File: config.mk
export PLATFORM = asap7
export DESIGN_NAME = noc_traffic_endpoint_flat
export DESIGN_NICKNAME = d
export VERILOG_FILES = /design/src/rtl/noc_traffic_endpoint_if.sv /design/src/rtl/noc_traffic_endpoint.sv /design/src/flat_wrapper.sv
export SDC_FILE = /design/constraint.sdc
export NUM_CORES = 1
export LEC_CHECK = 0
export BUFFER_PORTS_ARGS = -buffer_cell BUFx3_ASAP7_75t_R
export CAP_MARGIN = 40
export CORE_ASPECT_RATIO = 0.6
export CORE_MARGIN = 2
export CORE_UTILIZATION = 35
export CORNER = WC
export DETAILED_ROUTE_END_ITERATION = 10
export SLEW_MARGIN = 20
export SYNTH_ARGS = -nofsm -noshare
export SYNTH_HDL_FRONTEND = slang
export SYNTH_SLANG_ARGS = --single-unit
export TNS_END_PERCENT = 5
File: constraint.sdc
# times in ps, capacitances in fF
create_clock -name clk -period 3030 [get_ports clk]
set_input_delay 606 -clock clk [delete_from_list [all_inputs] [get_ports clk]]
set_output_delay 606 -clock clk [all_outputs]
set_load 2 [all_outputs]
File: src/rtl/noc_traffic_endpoint_if.sv
// rtl/noc_traffic_endpoint_if.sv - flit link between a traffic endpoint and its router local port
interface noc_traffic_endpoint_if;
  logic [31:0] tx_data;
  logic        tx_valid;
  logic        tx_ready;
  logic [31:0] rx_data;
  logic        rx_valid;
  logic        rx_ready;

  // Endpoint side: drives tx flits, sinks rx flits
  modport master (
    output tx_data, tx_valid, rx_ready,
    input  tx_ready, rx_data, rx_valid
  );

  // Router side
  modport slave (
    input  tx_data, tx_valid, rx_ready,
    output tx_ready, rx_data, rx_valid
  );
endinterface

File: src/rtl/noc_traffic_endpoint.sv
// rtl/noc_traffic_endpoint.sv - per-node VC packet generator and receive checker (optional checker: RX_CHECK_EN)
module noc_traffic_endpoint #(
  parameter int ID    = 0,
  parameter int DIM   = 3,
  parameter int VC    = 4,
  parameter int FLITS = 16,
  parameter int PKT_W = 12,
  parameter int GAP_W = 8,
  localparam int VSW  = (VC > 1) ? $clog2(VC) : 1
) (
  input  logic                  clk,
  input  logic                  rst,
  input  logic                  start,
  input  logic [7:0]            cfg_dest,
  input  logic [1:0]            cfg_prio,
  input  logic [GAP_W-1:0]      cfg_gap,
  input  logic [PKT_W-1:0]      cfg_npkts,
  input  logic [VSW-1:0]        vc_sel,
  noc_traffic_endpoint_if.master link,
  output logic [VC*PKT_W-1:0]   sent_cnt,
  output logic [VC*PKT_W-1:0]   recv_cnt,
  output logic [15:0]           err_cnt,
  output logic                  done
);

  typedef enum logic [2:0] {IDLE, HEAD, BODY, TAIL, GAP, DONE} state_t;

  localparam logic [3:0] SRC_ROW = 4'(ID / DIM);
  localparam logic [3:0] SRC_COL = 4'(ID % DIM);

  state_t             state   [VC];
  logic [PKT_W-1:0]   msg_id  [VC];
  logic [15:0]        seq     [VC];
  logic [GAP_W-1:0]   gap_cnt [VC];
  logic [PKT_W-1:0]   sent    [VC];
  logic [PKT_W-1:0]   recv    [VC];
  logic [31:0]        flit    [VC];
  logic [VC-1:0]      vld;
  logic [VC-1:0]      adv;
  logic [VC-1:0]      in_done;
  logic               vc_ok;
  logic               rx_fire;
  logic [1:0]         rx_type;

  assign vc_ok         = int'(vc_sel) < VC;
  assign rx_fire       = link.rx_valid & link.rx_ready;
  assign rx_type       = link.rx_data[31:30];
  assign link.rx_ready = ~rst;

  // Build each VC's current flit from its registered state; flit only changes after its own transfer
  always_comb begin
    for (int v = 0; v < VC; v++) begin
      vld[v]     = 1'b0;
      flit[v]    = '0;
      in_done[v] = (state[v] == DONE);
      adv[v]     = link.tx_valid & link.tx_ready & vc_ok & (int'(vc_sel) == v);
      case (state[v])
        HEAD: begin
          vld[v]  = 1'b1;
          flit[v] = {2'b01, cfg_prio, msg_id[v], SRC_COL, SRC_ROW, cfg_dest};
        end
        BODY: begin
          vld[v]  = 1'b1;
          flit[v] = {2'b10, cfg_prio, msg_id[v], seq[v]};
        end
        TAIL: begin
          vld[v]  = 1'b1;
          flit[v] = {2'b11, cfg_prio, msg_id[v], SRC_COL, SRC_ROW, cfg_dest};
        end
        default: ;
      endcase
    end
  end

  // The plane selector picks which VC owns the physical link this cycle
  always_comb begin
    link.tx_valid = 1'b0;
    link.tx_data  = '0;
    if (vc_ok) begin
      link.tx_valid = vld[vc_sel];
      link.tx_data  = flit[vc_sel];
    end
  end

  // Per-VC generator FSMs; a VC only advances on a transfer while it owns the link
  always_ff @(posedge clk or posedge rst) begin
    if (rst) begin
      for (int v = 0; v < VC; v++) begin
        state[v]   <= IDLE;
        msg_id[v]  <= '0;
        seq[v]     <= '0;
        gap_cnt[v] <= '0;
        sent[v]    <= '0;
      end
    end else begin
      for (int v = 0; v < VC; v++) begin
        case (state[v])
          IDLE: if (start && cfg_npkts != '0) state[v] <= HEAD;
          HEAD: if (adv[v]) begin
            seq[v]   <= 16'd1;
            state[v] <= (FLITS == 2) ? TAIL : BODY;
          end
          BODY: if (adv[v]) begin
            if (seq[v] == 16'(FLITS - 2)) state[v] <= TAIL;
            else seq[v] <= seq[v] + 16'd1;
          end
          TAIL: if (adv[v]) begin
            sent[v]    <= sent[v] + 1'b1;
            msg_id[v]  <= msg_id[v] + 1'b1;
            gap_cnt[v] <= '0;
            if (PKT_W'(sent[v] + 1'b1) == cfg_npkts) state[v] <= DONE;
            else if (cfg_gap == '0 && start)        state[v] <= HEAD;
            else                                     state[v] <= GAP;
          end
          GAP: begin
            if ({1'b0, gap_cnt[v]} + 1'b1 >= {1'b0, cfg_gap}) begin
              if (start) state[v] <= HEAD;
            end else begin
              gap_cnt[v] <= gap_cnt[v] + 1'b1;
            end
          end
          DONE: ;
          default: state[v] <= IDLE;
        endcase
      end
    end
  end

  // Sticky completion flag once every VC has finished
  always_ff @(posedge clk or posedge rst) begin
    if (rst)           done <= 1'b0;
    else if (&in_done) done <= 1'b1;
  end

  // Count received tails against the VC that owns the link
  always_ff @(posedge clk or posedge rst) begin
    if (rst) begin
      for (int v = 0; v < VC; v++) recv[v] <= '0;
    end else if (rx_fire && vc_ok && rx_type == 2'b11) begin
      recv[vc_sel] <= recv[vc_sel] + 1'b1;
    end
  end

  // Flatten per-VC counters onto the packed output buses
  always_comb begin
    for (int v = 0; v < VC; v++) begin
      sent_cnt[v*PKT_W +: PKT_W] = sent[v];
      recv_cnt[v*PKT_W +: PKT_W] = recv[v];
    end
  end

`ifdef RX_CHECK_EN
  logic [VC-1:0] in_pkt;
  logic [15:0]   exp_seq [VC];
  logic          bad;

  // Classify the arriving flit against the owning VC's framing state
  always_comb begin
    bad = 1'b0;
    if (rx_fire && vc_ok) begin
      case (rx_type)
        2'b01:   bad = in_pkt[vc_sel];
        2'b10:   bad = !in_pkt[vc_sel] || (link.rx_data[15:0] != exp_seq[vc_sel]);
        2'b11:   bad = !in_pkt[vc_sel] || (exp_seq[vc_sel] != 16'(FLITS - 1));
        default: bad = 1'b1;
      endcase
    end
  end

  // Framing tracker: any head restarts a packet, any other error drops back to expecting a head
  always_ff @(posedge clk or posedge rst) begin
    if (rst) begin
      in_pkt  <= '0;
      err_cnt <= '0;
      for (int v = 0; v < VC; v++) exp_seq[v] <= '0;
    end else begin
      if (bad && err_cnt != 16'hFFFF) err_cnt <= err_cnt + 16'd1;
      if (rx_fire && vc_ok) begin
        case (rx_type)
          2'b01: begin
            in_pkt[vc_sel]  <= 1'b1;
            exp_seq[vc_sel] <= 16'd1;
          end
          2'b10: begin
            if (bad) in_pkt[vc_sel] <= 1'b0;
            else     exp_seq[vc_sel] <= exp_seq[vc_sel] + 16'd1;
          end
          default: in_pkt[vc_sel] <= 1'b0;
        endcase
      end
    end
  end
`else
  assign err_cnt = '0;
`endif

endmodule

File: src/flat_wrapper.sv
// flat-port wrapper written by rule: the top's interface ports become plain ports
module noc_traffic_endpoint_flat 
#(
  parameter int ID    = 0,
  parameter int DIM   = 3,
  parameter int VC    = 4,
  parameter int FLITS = 16,
  parameter int PKT_W = 12,
  parameter int GAP_W = 8,
  localparam int VSW  = (VC > 1) ? $clog2(VC) : 1
)
  (clk, rst, start, cfg_dest, cfg_prio, cfg_gap, cfg_npkts, vc_sel, sent_cnt, recv_cnt, err_cnt, done, link_tx_data, link_tx_valid, link_rx_ready, link_tx_ready, link_rx_data, link_rx_valid);
  noc_traffic_endpoint_if link_i ();
  input  logic clk;
  input  logic rst;
  input  logic start;
  input  logic [7:0] cfg_dest;
  input  logic [1:0] cfg_prio;
  input  logic [GAP_W-1:0] cfg_gap;
  input  logic [PKT_W-1:0] cfg_npkts;
  input  logic [VSW-1:0] vc_sel;
  output logic [VC*PKT_W-1:0] sent_cnt;
  output logic [VC*PKT_W-1:0] recv_cnt;
  output logic [15:0] err_cnt;
  output logic done;
  output wire logic [$bits(link_i.tx_data)-1:0] link_tx_data;
  output wire logic [$bits(link_i.tx_valid)-1:0] link_tx_valid;
  output wire logic [$bits(link_i.rx_ready)-1:0] link_rx_ready;
  input wire logic [$bits(link_i.tx_ready)-1:0] link_tx_ready;
  input wire logic [$bits(link_i.rx_data)-1:0] link_rx_data;
  input wire logic [$bits(link_i.rx_valid)-1:0] link_rx_valid;
  assign link_tx_data = link_i.tx_data;
  assign link_tx_valid = link_i.tx_valid;
  assign link_rx_ready = link_i.rx_ready;
  assign link_i.tx_ready = link_tx_ready;
  assign link_i.rx_data = link_rx_data;
  assign link_i.rx_valid = link_rx_valid;
  noc_traffic_endpoint #(.ID(ID), .DIM(DIM), .VC(VC), .FLITS(FLITS), .PKT_W(PKT_W), .GAP_W(GAP_W)) u_core (.clk(clk), .rst(rst), .start(start), .cfg_dest(cfg_dest), .cfg_prio(cfg_prio), .cfg_gap(cfg_gap), .cfg_npkts(cfg_npkts), .vc_sel(vc_sel), .link(link_i), .sent_cnt(sent_cnt), .recv_cnt(recv_cnt), .err_cnt(err_cnt), .done(done));
endmodule
## After elaboration in Yosys (flattened, before gate mapping)

Cells that the tools add are included.

| operators by class | value |
|---|---|
| equal/unequal tests | 68 |
| $lt $le $gt $ge | 7 |
| reduce and logical (&&, ||, !) cells | 40 |
| add/sub/neg operators | 21 |
| mux-type cells | 78 |
| bitwise logic cells | 12 |

Operator list:

| kind | number |
|---|---|
| 32-bit one-hot mux with 3 select lines | 4 |
| 16-bit 2-to-1 mux | 12 |
| 16-bit one-hot mux with 2 select lines | 4 |
| 12-bit by 1-bit adder with 12-bit output, second input constant | 9 |
| 3-bit 2-to-1 mux | 27 |
| 3-bit one-hot mux with 6 select lines | 4 |
| 16-bit by 1-bit adder with 16-bit output, second input constant | 4 |
| 32-bit binary-select mux with 2-bit select | 1 |
| 16-bit by 4-bit == test with 1-bit output, second input constant | 4 |
| 32-bit 2-to-1 mux | 2 |
| 8-bit 2-to-1 mux | 8 |
| 8-bit one-hot mux with 2 select lines | 4 |
| 48-bit bitwise mux | 1 |
| 12-bit == test | 4 |
| 2-bit by 1-bit != test with 1-bit output, second input constant | 24 |
| 8-bit by 1-bit adder with 9-bit output, second input constant | 4 |
| 9-bit by 8-bit greater-or-equal comparator with 1-bit output | 4 |
| 12-bit 2-to-1 mux | 3 |
| 8-bit by 1-bit adder with 8-bit output, second input constant | 4 |
| 8-bit AND reduction | 4 |
| 12-bit binary-select mux with 2-bit select | 1 |
| 12-bit demux with 2-bit select | 1 |
| 3-bit by 2-bit == test with 1-bit output, second input constant | 8 |
| 3-bit == test, second input constant | 8 |
| other kinds (22) | 77 |

| storage, ports and cells | value |
|---|---|
| flip-flop bits (word level) | 253 |
| bits of input ports | 69 |
| output and inout port bits | 147 |
| logic and storage cells | 251 |

## Depth between registers and ports, before layout

Gate-level depths: netlist (run 1).

| depth | value |
|---|---|
| word-level depth | 9 |
| gate-level depth with buffers | 14 |
| depth with buffers taken out | 12 |

## Worst setup path before layout (run 1)

OpenSTA, ideal clock, no wires.

| timing | value |
|---|---|
| path type | input -> register |
| from | input rst |
| to | register u_core.recv, in the netlist u_core.recv_cnt[34] |
| stages on the path | 5 |
| data arrival time | 2340.6 ps |
| setup slack | 654.5 ps |
| cell sequence | INVx1 > AND4x1 > AND3x1 > BUFx2 > AO21x1 |

| between the ends | value |
|---|---|
| cells in the longest elaborated chain, start to end | 3 |

RTL lines:

| what | line | source |
|---|---|---|
| start: declaration | flat_wrapper.sv:15 | `input logic rst;` |
| 1-bit NOT | noc_traffic_endpoint.sv:48 | `assign link.rx_ready = ~rst;` |
| 1-bit AND | noc_traffic_endpoint.sv:46 | `assign rx_fire = link.rx_valid & link.rx_ready;` |
| 1-bit logical AND | noc_traffic_endpoint.sv:139 | `end else if (rx_fire && vc_ok && rx_type == 2'b11) begin` |
| end signal: indexed assignment | noc_traffic_endpoint.sv:140 | `recv[vc_sel] <= recv[vc_sel] + 1'b1;` |
| end: declaration | noc_traffic_endpoint.sv:36 | `logic [PKT_W-1:0] recv [VC];` |

Every way passes these cells.
A chain may end at the register's enable or synchronous reset.

## Final worst setup path (run 1)

| timing | value |
|---|---|
| from | input vc_sel[1] |
| to | output link_tx_data[6] |

| between the ends | value |
|---|---|
| cells in the longest elaborated chain, start to end | 4 |

RTL lines:

| what | line | source |
|---|---|---|
| start: declaration | flat_wrapper.sv:21 | `input logic [VSW-1:0] vc_sel;` |
| 2-bit NOT with 3-bit output (implied by the code) | noc_traffic_endpoint.sv:81 | `link.tx_data = flit[vc_sel];` |
| 32-bit binary-select mux with 2-bit select | noc_traffic_endpoint.sv:81 |  |
| 32-bit 2-to-1 mux (implied by the code) (2 in a row) | noc_traffic_endpoint.sv:81 |  |
| end: declaration | flat_wrapper.sv:26 | `output wire logic [$bits(link_i.tx_data)-1:0] link_tx_data;` |

Every way passes these cells. The select of a mux whose other input is x is not followed.

==> impl_metrics.yaml, run 1 <==
logic_synthesis:
  yosys-top-cells-count: "DFFASRHQNx1, INVx1, AO21x1, OR3x1, XNOR2x2"
  synth_top_cell_by_area: "DFFASRHQNx1"
  yosysWarnings: 1
  yosysSeqAreaShare: 0.392
  ys.flop_type: "DFFASRHQNx1"
  async_reset_ff_frac: 1.00
  synth_top_area_share: 0.392
  synth_top_cells_by_area: "DFFASRHQNx1, XNOR2x2, XOR2x2"
  synth_cell_types: 44
  synth.most_common_cell: "DFFASRHQNx1"
  syn-cell-area_sq_um: 245
  synth_cells: 1762
  synth-seq-cells: 253
  avgSynthCellArea_sq_um: 0.139
drt:
  antenna_left: 0
  wl_mm: 6.02
  drt_iter0_markers: 431
  drtPass1Iterations: 4
  wl_per_cell_um: 2.59
  remaining_drc_errors: 0
  drt-vias-per-instance: 7.77
  vias: 18100
place:
  dp_hpwl_mm: 4.58
  placed_area_sq_um: 270
  place.gp.congestion: 0.568
  dp_slack_ps: 1321
  port_buffers: 169
global_routing:
  globalRouteTotalUtil: 0.0748
  grt_max_degree: 69
  grt_pass1_vias: 15500
  grt_overflow: 0
  grt_pass1_wl_mm: 8.94
final_layout:
  syn_to_final_growth_pct: 13.2
  antenna_cells: 0
  fill_cells: 3396
  nets: 2205
  drive_gt1_frac: 0.303
  fin_area_sq_um: 277
clock_network:
  cts_made_buffers: 16
  clock-sinks: 253
  cts_max_level: 1
  ctsLongestPathBuffers: 3
  postCtsSetupBuffers: 0
  insertion_delay_ps: 125
  cts_resized: 0
  cts_hold_buffers: 0
  cts-root-buf: "BUFx8"
  clk_pin_slew_ps: 23
  cts_tree: "built"
sta:
  setup_viol: 0
  worstMarginPinSlew_ps: 232
  report.final.hold_viol_count: 0
  tns_ps: 0
  min_period_ps: 1718
  fmax_mhz: 582
  timing.final.crit_share: 0.567
  worst_slack_ps: 1312
  hold_slack_ps: 81.6
  slew_viol_final: 0
  rsz0062_at_grt: "no"
  slew-limit-headroom: 0.274
  finalClockSkew_ps: 12.7
floorplanning:
  core_area_sq_um: 690
  die_y_um: 24.5
  ios: 216
  die_w_um: 38.1
  die_area_sq_um: 933
  rows: 75
  start_util: 0.355
power:
  leakage_uw: 2.86
  p_total_uw: 322
  power_density_nw_per_um2: 1160
  ir_drop_uv: 395
worst_setup_path:
  path_cells: "BUFx3 > INVx1 > AND2x2 > NAND2x1 > BUFx6f > BUFx4f > OAI22x1 > AO221x1 > AO21x1 > BUFx3"
  cp-start-kind: "input pin"
  worst_path_most_repeated_cell: "BUFx3"
  worstSetupPathType: "input pin to output port"
  end_kind: "output port"
  cp_top_family: "buffers and inverters"
  crit_fanout: 40
  crit_arrival_ps: 1112
  slowest_stage: "BUFx3"
  crit_buf_inv: 5
  worst_ep_required_time_ps: 2424
  cpPeakStageDelay_ps: 81
min_path:
  hold_path_class: "flop to flop"
run:
  drv_cap: 0
run_status:
  status: "finished clean"
per-stage QoR:
step / util / instances
after detailed placement: 0.392 / 2298
after global routing: 0.401 / 2329
final: 0.401 / 2329
after global placement: 0.392 / 2298
after floorplan: - / 2029
after CTS: 0.401 / 2325
state kept, by name (all words and copies together) (netlist names):
name and cells:
u_core.done 1, u_core.gap_cnt 32, u_core.msg_id 48, u_core.recv_cnt 48, u_core.sent_cnt 48, u_core.seq 64
u_core.state 12
layout make-up:
type	instances	area, sq um	share of cell area
clock buffers	23	5.89	0.0213
well taps	188	5.48	0.0198
inverters	206	9.07	0.0328
flip-flops and latches	253	95.9	0.346
tie cells	269	11.8	0.0425
multi-input cells	1202	132	0.478
repair buffers	184	16.2	0.0587
clock inverters	4	0.292	0.00105
cell usage in the layout (no fill, tap or decap), drive strengths merged, types with 66 or more instances in the layout:
cell       instances
XOR2              69
OR3              118
BUF              207
INV              210
DFFASRHQN        253
AO21             122
AND3              74
AND2              78
TIEHI            253
NAND2             67
OA21              66
OAI21             69
XNOR2            116
NOR2             111
worst register-to-register path: stages (launching register included):
cell and delay (ps):
DFFASRHQNx1 135, OR5x1 102, OR3x1 65, INVx1 35
FAx1 134, AO21x1 53, AO221x1 46, OA21x2 38
AO211x2 38, MAJx2 48, OA21x2 63, OR3x1 60
AOI22x1 22
logic make-up (layout without fill, tap and decap cells):
family / after synthesis / count (layout) / share of synthesized area
AOI/OAI and AO/OA: 402 / 402 / 0.185
xor gates and xnor gates: 185 / 185 / 0.121
adders and majority gates: 11 / 11 / 0.00709
buffers and inverters: 305 / 417 / 0.0669
DFF: 253 / 253 / 0.392
other: 2 / 269 / 0.000358
and+or+nand+nor: 604 / 604 / 0.227
metal layers:
layer	up-vias	wire [um]	track usage	part of all wire
M5	2	201	0.0117	0.033
M6	0	0	0	0
M7	-	0	0	0
M2	10300	2580	0.199	0.43
M3	1159	2570	0.132	0.43
M4	178	663	0.0237	0.11
M1	6449	-	-	-
final timing paths:
| path | start | end | slack [ps] | cells past startpoint |
|---|---|---|---|---|
| setup / recovery | vc_sel[1] | link_tx_data[6] | 1312 | 10 |
| hold / removal | u_core.done | u_core.done | 82 | 1 |
| setup reg to reg | u_core.gap_cnt[3] | u_core.state[0] | 2151 | 12 |
| hold reg to reg | u_core.done | u_core.done | 82 | 1 |
| max in group asynchronous | rst | u_core.sent_cnt[16] | 2200 | 4 |
| min in group asynchronous | rst | u_core.msg_id[47] | 494 | 2 |
power by group:
group	total (uW)	switching [uW]	internal (uW)
Sequential	135	34.3	100
Combinational	127	55.8	68.9
Clock	60.1	28.0	31.9
No activity file was read; power rests on OpenSTA's default activity.
==> run 2, diff against run 1 <==
ABC_AREA = 1   (was default)
clock period = 1410 ps   (was 3030 ps; I/O delays follow)
==> run 2 against run 1 <==
  * Synthesized area grew 8.5%
  * Non-clock buffer count is 6 higher
  * Worst hold slack gained 0.85 ps
  * Critical path depth decreased by 3
  * Sequential cell count did not move
  * Setup slack got worse by 900 ps
  * Clock power up 130%
  * Critical path type unchanged
  * Largest cell class unchanged
==> impl_metrics.yaml, run 2 <==
run_status:
  status: "finished clean"
logic_synthesis:
  yosys-top-cells-count: "INVx1, NOR2x1, DFFASRHQNx1, AO21x1, NAND2x1"
  ys.flop_type: "DFFASRHQNx1"
  synth.most_common_cell: "INVx1"
  synth-simple-area-share: 0.272
  synth_cells: 2050
  synth_top_cells_by_area: "DFFASRHQNx1, NOR2x1, XOR2x2"
  syn-cell-area_sq_um: 265
  synth-compound-area-share: 0.189
  avgSynthCellArea_sq_um: 0.129
  synth_cell_types: 48
  synthAdderAreaFrac: 0.00308
  synth_xor_area_frac: 0.0919
  async_reset_ff_frac: 1.00
  synth_comb_area_leader: "simple AND/OR/NAND/NOR gates"
  yosysWarnings: 1
  synth-seq-cells: 253
  yosysSeqAreaShare: 0.361
  synth_top_cell_by_area: "DFFASRHQNx1"
  synth_top_area_share: 0.361
drt:
  drt_iter0_markers: 486
  m4_wirelength_um: 629
  vias: 19400
  wl_m2_mm: 2.71
  antenna_left: 0
  remaining_drc_errors: 0
  drt-vias-per-instance: 7.31
  drtPass1Iterations: 4
  wl_m3_mm: 2.83
  wl_per_cell_um: 2.43
  wl_mm: 6.44
clock_network:
  cts_resized: 0
  cts-root-buf: "BUFx8"
  cts_tree: "built"
  cts_hold_buffers: 0
  postCtsSetupBuffers: 0
  cts_max_level: 1
  clk_pin_slew_ps: 22
  insertion_delay_ps: 128
  cts_made_buffers: 17
  clock-sinks: 253
  ctsLongestPathBuffers: 3
worst_setup_path:
  cp-start-kind: "input pin"
  crit_fanout: 23
  end_kind: "output port"
  worst-r2r-setup-slack_ps: 527
  crit_arrival_ps: 711
  worst_ep_required_time_ps: 1128
  r2r_end: "u_core.gap_cnt[8]"
  worst_path_most_repeated_cell: "BUFx3"
  ff2ff_path_depth: 12
  reg2reg_from: "u_core.state[9]"
  worstSetupPathType: "input pin to output port"
  path_cells: "BUFx3 > AND2x2 > AND3x1 > AO32x1 > AO21x1 > AO221x1 > BUFx3"
  cpPeakStageDelay_ps: 114
  slowest_stage: "AND3x1"
final_layout:
  mostFrequentLayoutCells: "INVx1, NOR2x1, DFFASRHQNx1, TIEHIx1, AO21x1"
  nets: 2523
  regMostFlops: "u_core.seq"
  fill_cells: 3715
  drive_gt1_frac: 0.222
  antenna_cells: 0
  syn_to_final_growth_pct: 13.2
  final_common_cell: "INVx1"
  largest_reg_flops: 64
  fin_area_sq_um: 300
sta:
  setup_viol: 0
  worstMarginPinSlew_ps: 224
  report.final.hold_viol_count: 0
  fmax_mhz: 1010
  slew_viol_final: 0
  rsz0062_at_grt: "no"
  tns_ps: 0
  finalClockSkew_ps: 13.2
  timing.final.crit_share: 0.704
  min_period_ps: 993
  slew-limit-headroom: 0.298
  hold_slack_ps: 82.5
global_routing:
  grt_overflow: 0
  grt_pass1_vias: 17100
  grt_max_degree: 68
  globalRouteTotalUtil: 0.0750
  grt_pass1_wl_mm: 9.77
min_path:
  whs_path_depth: 1
  hold-path-endpoint: "u_core.done"
  worstHoldStart: "u_core.done"
  hold_path_class: "flop to flop"
place:
  place.gp.congestion: 0.568
  port_buffers: 169
  dp_hpwl_mm: 5.02
  placed_area_sq_um: 292
run:
  drv_cap: 0
power:
  leakage_uw: 3.16
  power_density_nw_per_um2: 2380
  ir_drop_uv: 985
floorplanning:
  die_w_um: 39.6
  core_area_sq_um: 747
  die_area_sq_um: 1000
  ios: 216
  die_y_um: 25.3
  start_util: 0.355
  rows: 78
-- run 2: changes by cell type in the layout (fill, tap and decap cells not counted), moves of 42 or more --
cell	before	now
OR2x2	52	5
OR3x1	118	50
NOR2x1	111	264
INVx1	204	320
AOI21x1	13	61
OR4x1	50	8
XOR2x2	69	136
AO21x1	122	185
XNOR2x2	115	14
NAND2x1	66	177
-- run 2: kinds of logic (layout without fill, tap and decap cells) --
family,after synthesis,count (layout)
and+or+nand+nor,763,763
xor gates and xnor gates,152,152
DFF,253,253
buffers and inverters,410,553
AOI/OAI and AO/OA,466,466
adders and majority gates,4,4
other,2,269
-- run 2: metal layers --
layer | track usage | share of wire
M2 | 0.195 | 0.42
M7 | 0 | 0
M5 | 0.0172 | 0.041
M3 | 0.138 | 0.44
M4 | 0.0180 | 0.098
M6 | 0 | 0
-- run 2: layout make-up --
cell class,count,area [sq um],area share
clock buffers,24,6.09,0.0203
clock inverters,5,0.744,0.00247
inverters,334,15.0,0.0498
multi-input cells,1385,148,0.491
flip-flops and latches,253,95.9,0.319
well taps,196,5.72,0.0190
tie cells,269,11.8,0.0392
repair buffers,190,17.6,0.0586
-- run 2: worst max path at each step --
stage	startpoint	to	slack [ps]	depth (start not counted)
CTS	vc_sel[1]	link_tx_data[0]	380	6
floorplan	rst	u_core.recv_cnt[0]	47	7
finish	vc_sel[1]	link_tx_data[4]	417	7
detailed placement	vc_sel[1]	u_core.gap_cnt[13]	373	10
global route	vc_sel[0]	link_tx_data[0]	403	8
global placement	vc_sel[1]	u_core.gap_cnt[12]	375	10
-- run 2: report_power, final --
| group | leakage (uW) | internal [uW] | total (uW) | switching, uW |
|---|---|---|---|---|
| clock network | 0.139 | 72.3 | 136 | 64.0 |
| logic | 2.45 | 165 | 346 | 179 |
| registers | 0.568 | 188 | 233 | 44.9 |
| total | 3.16 | 425 | 716 | 288 |
-- run 2: metrics by stage --
| stage | total power [uW] | utilization | worst slack (ps) | std cells |
|---|---|---|---|---|
| finish | 716 | 0.402 | 417 | 2656 |
| global route | 746 | 0.402 | 403 | 2656 |
| CTS | 719 | 0.400 | 380 | 2651 |
| detailed placement | 581 | 0.391 | 373 | 2622 |
| global placement | 578 | 0.390 | 375 | 2616 |
| floorplan | 514 | - | 46.8 | 2317 |
-- run 2: critical path, delay by kind of cell --
kind,cells,cell delay [ps]
AOI/OAI and AO/OA,3,129
and+or+nand+nor,2,203
buffers and inverters,2,88
==> run 3, diff against run 2 <==
clock period = 1025 ps   (was 1410 ps; I/O delays follow)
==> run 3 against run 2 <==
  * Count of clock-buffer cells in the layout unchanged
  * Largest cell class unchanged
  * Total power increased by 36%
  * Global-route usage hardly changed
  * Sequential power increased by 38%
  * Register-to-register slack got worse by 290 ps
  * Sequential cell count stayed put
  * Largest power group unchanged
  * Combinational power increased by 38%
  * Critical path type unchanged
  * Critical path depth did not move
  * Worst hold slack got worse by 0.55 ps
  * Routed wire length is 0.36% higher
  * Critical endpoint is now link_tx_data[7]
  * Clock power grew 31%
==> impl_metrics.yaml, run 3 (synthesis gave the netlist of run 2 again) <==
run_status:
  status: "finished clean"
drt:
  wl_per_cell_um: 2.43
  wl_mm: 6.46
  antenna_left: 0
  vias: 19500
  remaining_drc_errors: 0
  drtPass1Iterations: 4
  drt_iter0_markers: 547
  drt-vias-per-instance: 7.33
power:
  p_comb_frac: 0.489
  swShare: 0.405
  intPower_uw: 577
  ir_drop_uv: 1330
  p_total_uw: 975
  p_clk_frac: 0.182
  switchingPower_uw: 395
  power_density_nw_per_um2: 3250
  pwr-share-seq: 0.329
  leakage_uw: 3.14
worst_setup_path:
  slowest_stage: "AND3x1"
  worst_path_most_repeated_cell: "BUFx3"
  cpPeakStageDelay_ps: 112
  crit_fanout: 23
  reg2reg_from: "u_core.state[5]"
  worst_ep_required_time_ps: 820
  cp-start-kind: "input pin"
  crit_arrival_ps: 647
  cp-startpoint: "vc_sel[1]"
  worstSetupPathType: "input pin to output port"
  path_cells: "BUFx3 > AND2x2 > AND3x1 > AO32x1 > AO21x1 > AO221x1 > BUFx3"
  end_kind: "output port"
floorplanning:
  core_area_sq_um: 747
  start_util: 0.355
  die_w_um: 39.6
  rows: 78
  ios: 216
  die_area_sq_um: 1000
  die_y_um: 25.3
place:
  place.gp.congestion: 0.584
  port_buffers: 169
  placed_area_sq_um: 293
  dp_hpwl_mm: 5.07
final_layout:
  nets: 2527
  drive_gt1_frac: 0.223
  antenna_cells: 0
  largest_reg_flops: 64
  regMostFlops: "u_core.seq"
  final_common_cell: "INVx1"
  fin_area_sq_um: 300
  fill_cells: 3688
  syn_to_final_growth_pct: 12.9
  final_util: 0.401
  mostFrequentLayoutCells: "INVx1, NOR2x1, DFFASRHQNx1, TIEHIx1, AO21x1"
sta:
  worstMarginPinSlew_ps: 231
  finalClockSkew_ps: 11.4
  report.final.hold_viol_count: 0
  rsz0062_at_grt: "no"
  fmax_mhz: 1170
  slew_viol_final: 0
  tns_ps: 0
  min_period_ps: 852
  timing.final.crit_share: 0.831
  hold_slack_ps: 81.9
  slew-limit-headroom: 0.278
  setup_viol: 0
global_routing:
  grt_overflow: 0
  globalRouteTotalUtil: 0.0750
  grt_pass1_vias: 17100
  grt_pass1_wl_mm: 9.77
  grt_max_degree: 60
min_path:
  worstHoldStart: "u_core.done"
  hold_path_class: "flop to flop"
clock_network:
  cts_tree: "built"
  cts_resized: 0
  cts_hold_buffers: 0
  insertion_delay_ps: 127
  cts_made_buffers: 17
  cts-root-buf: "BUFx8"
  clk_pin_slew_ps: 21
  ctsLongestPathBuffers: 3
  cts_max_level: 1
  clock-sinks: 253
  postCtsSetupBuffers: 0
run:
  drv_cap: 0
## run 3: changes by cell type in the layout (fill, tap and decap cells not counted), moves of 2 or more
cell	previous run	this run
BUFx3	170	176
BUFx2	9	13
BUFx16f	17	14
BUFx8	6	4
INVx3	5	7
## run 3: power groups by stage
stage	clock (uW)	sequential [uW]	combinational, uW
3_5_place_dp	0	324	476
6_report	178	321	477
5_1_grt	189	326	501
3_3_place_gp	0	323	471
4_1_cts	182	321	477
2_1_floorplan	0	313	392
## run 3: stage by stage
| stage | instances | worst slack, ps |
|---|---|---|
| 6_report | 2660 | 173 |
| 3_5_place_dp | 2627 | 160 |
| 2_1_floorplan | 2317 | 115 |
| 4_1_cts | 2656 | 180 |
| 3_3_place_gp | 2620 | 169 |
| 5_1_grt | 2660 | 159 |
## run 3: area by class of cell
cell class	count	area (sq um)	area share
Sequential cell	253	95.9	0.320
Multi-Input combinational cell	1385	148	0.493
Inverter	334	15.0	0.0502
Tap cell	196	5.72	0.0191
Timing Repair Buffer	194	17.4	0.0579
Clock inverter	5	0.423	0.00141
Tie cell	269	11.8	0.0393
Clock buffer	24	5.76	0.0192
## run 3: path summary, 6_finish.rpt
check	slack, ps	endpoint	cells after the start
worst max-delay path	173	link_tx_data[7]	7
worst min-delay path	82	u_core.done	1
worst max register to register	237	u_core.msg_id[9]	12
worst min register to register	82	u_core.done	1
max in group asynchronous	608	u_core.gap_cnt[17]	4
min in group asynchronous	92	u_core.recv_cnt[37]	2
## run 3: critical path, delay by kind of cell
family | cells | cell delay [ps]
AND/OR/NAND/NOR | 2 | 204
buffers and inverters | 2 | 90
AO/OA/AOI/OAI | 3 | 132
## run 3: routing by layer
| metal | routed length, um | GRT usage | vias up |
|---|---|---|---|
| M1 | - | - | 7137 |
| M2 | 2720 | 0.195 | 10900 |
| M3 | 2820 | 0.137 | 1220 |
| M4 | 680 | 0.0206 | 213 |
| M5 | 241 | 0.0156 | 2 |
| M6 | 0 | 0 | 0 |
| M7 | 0 | 0 | - |
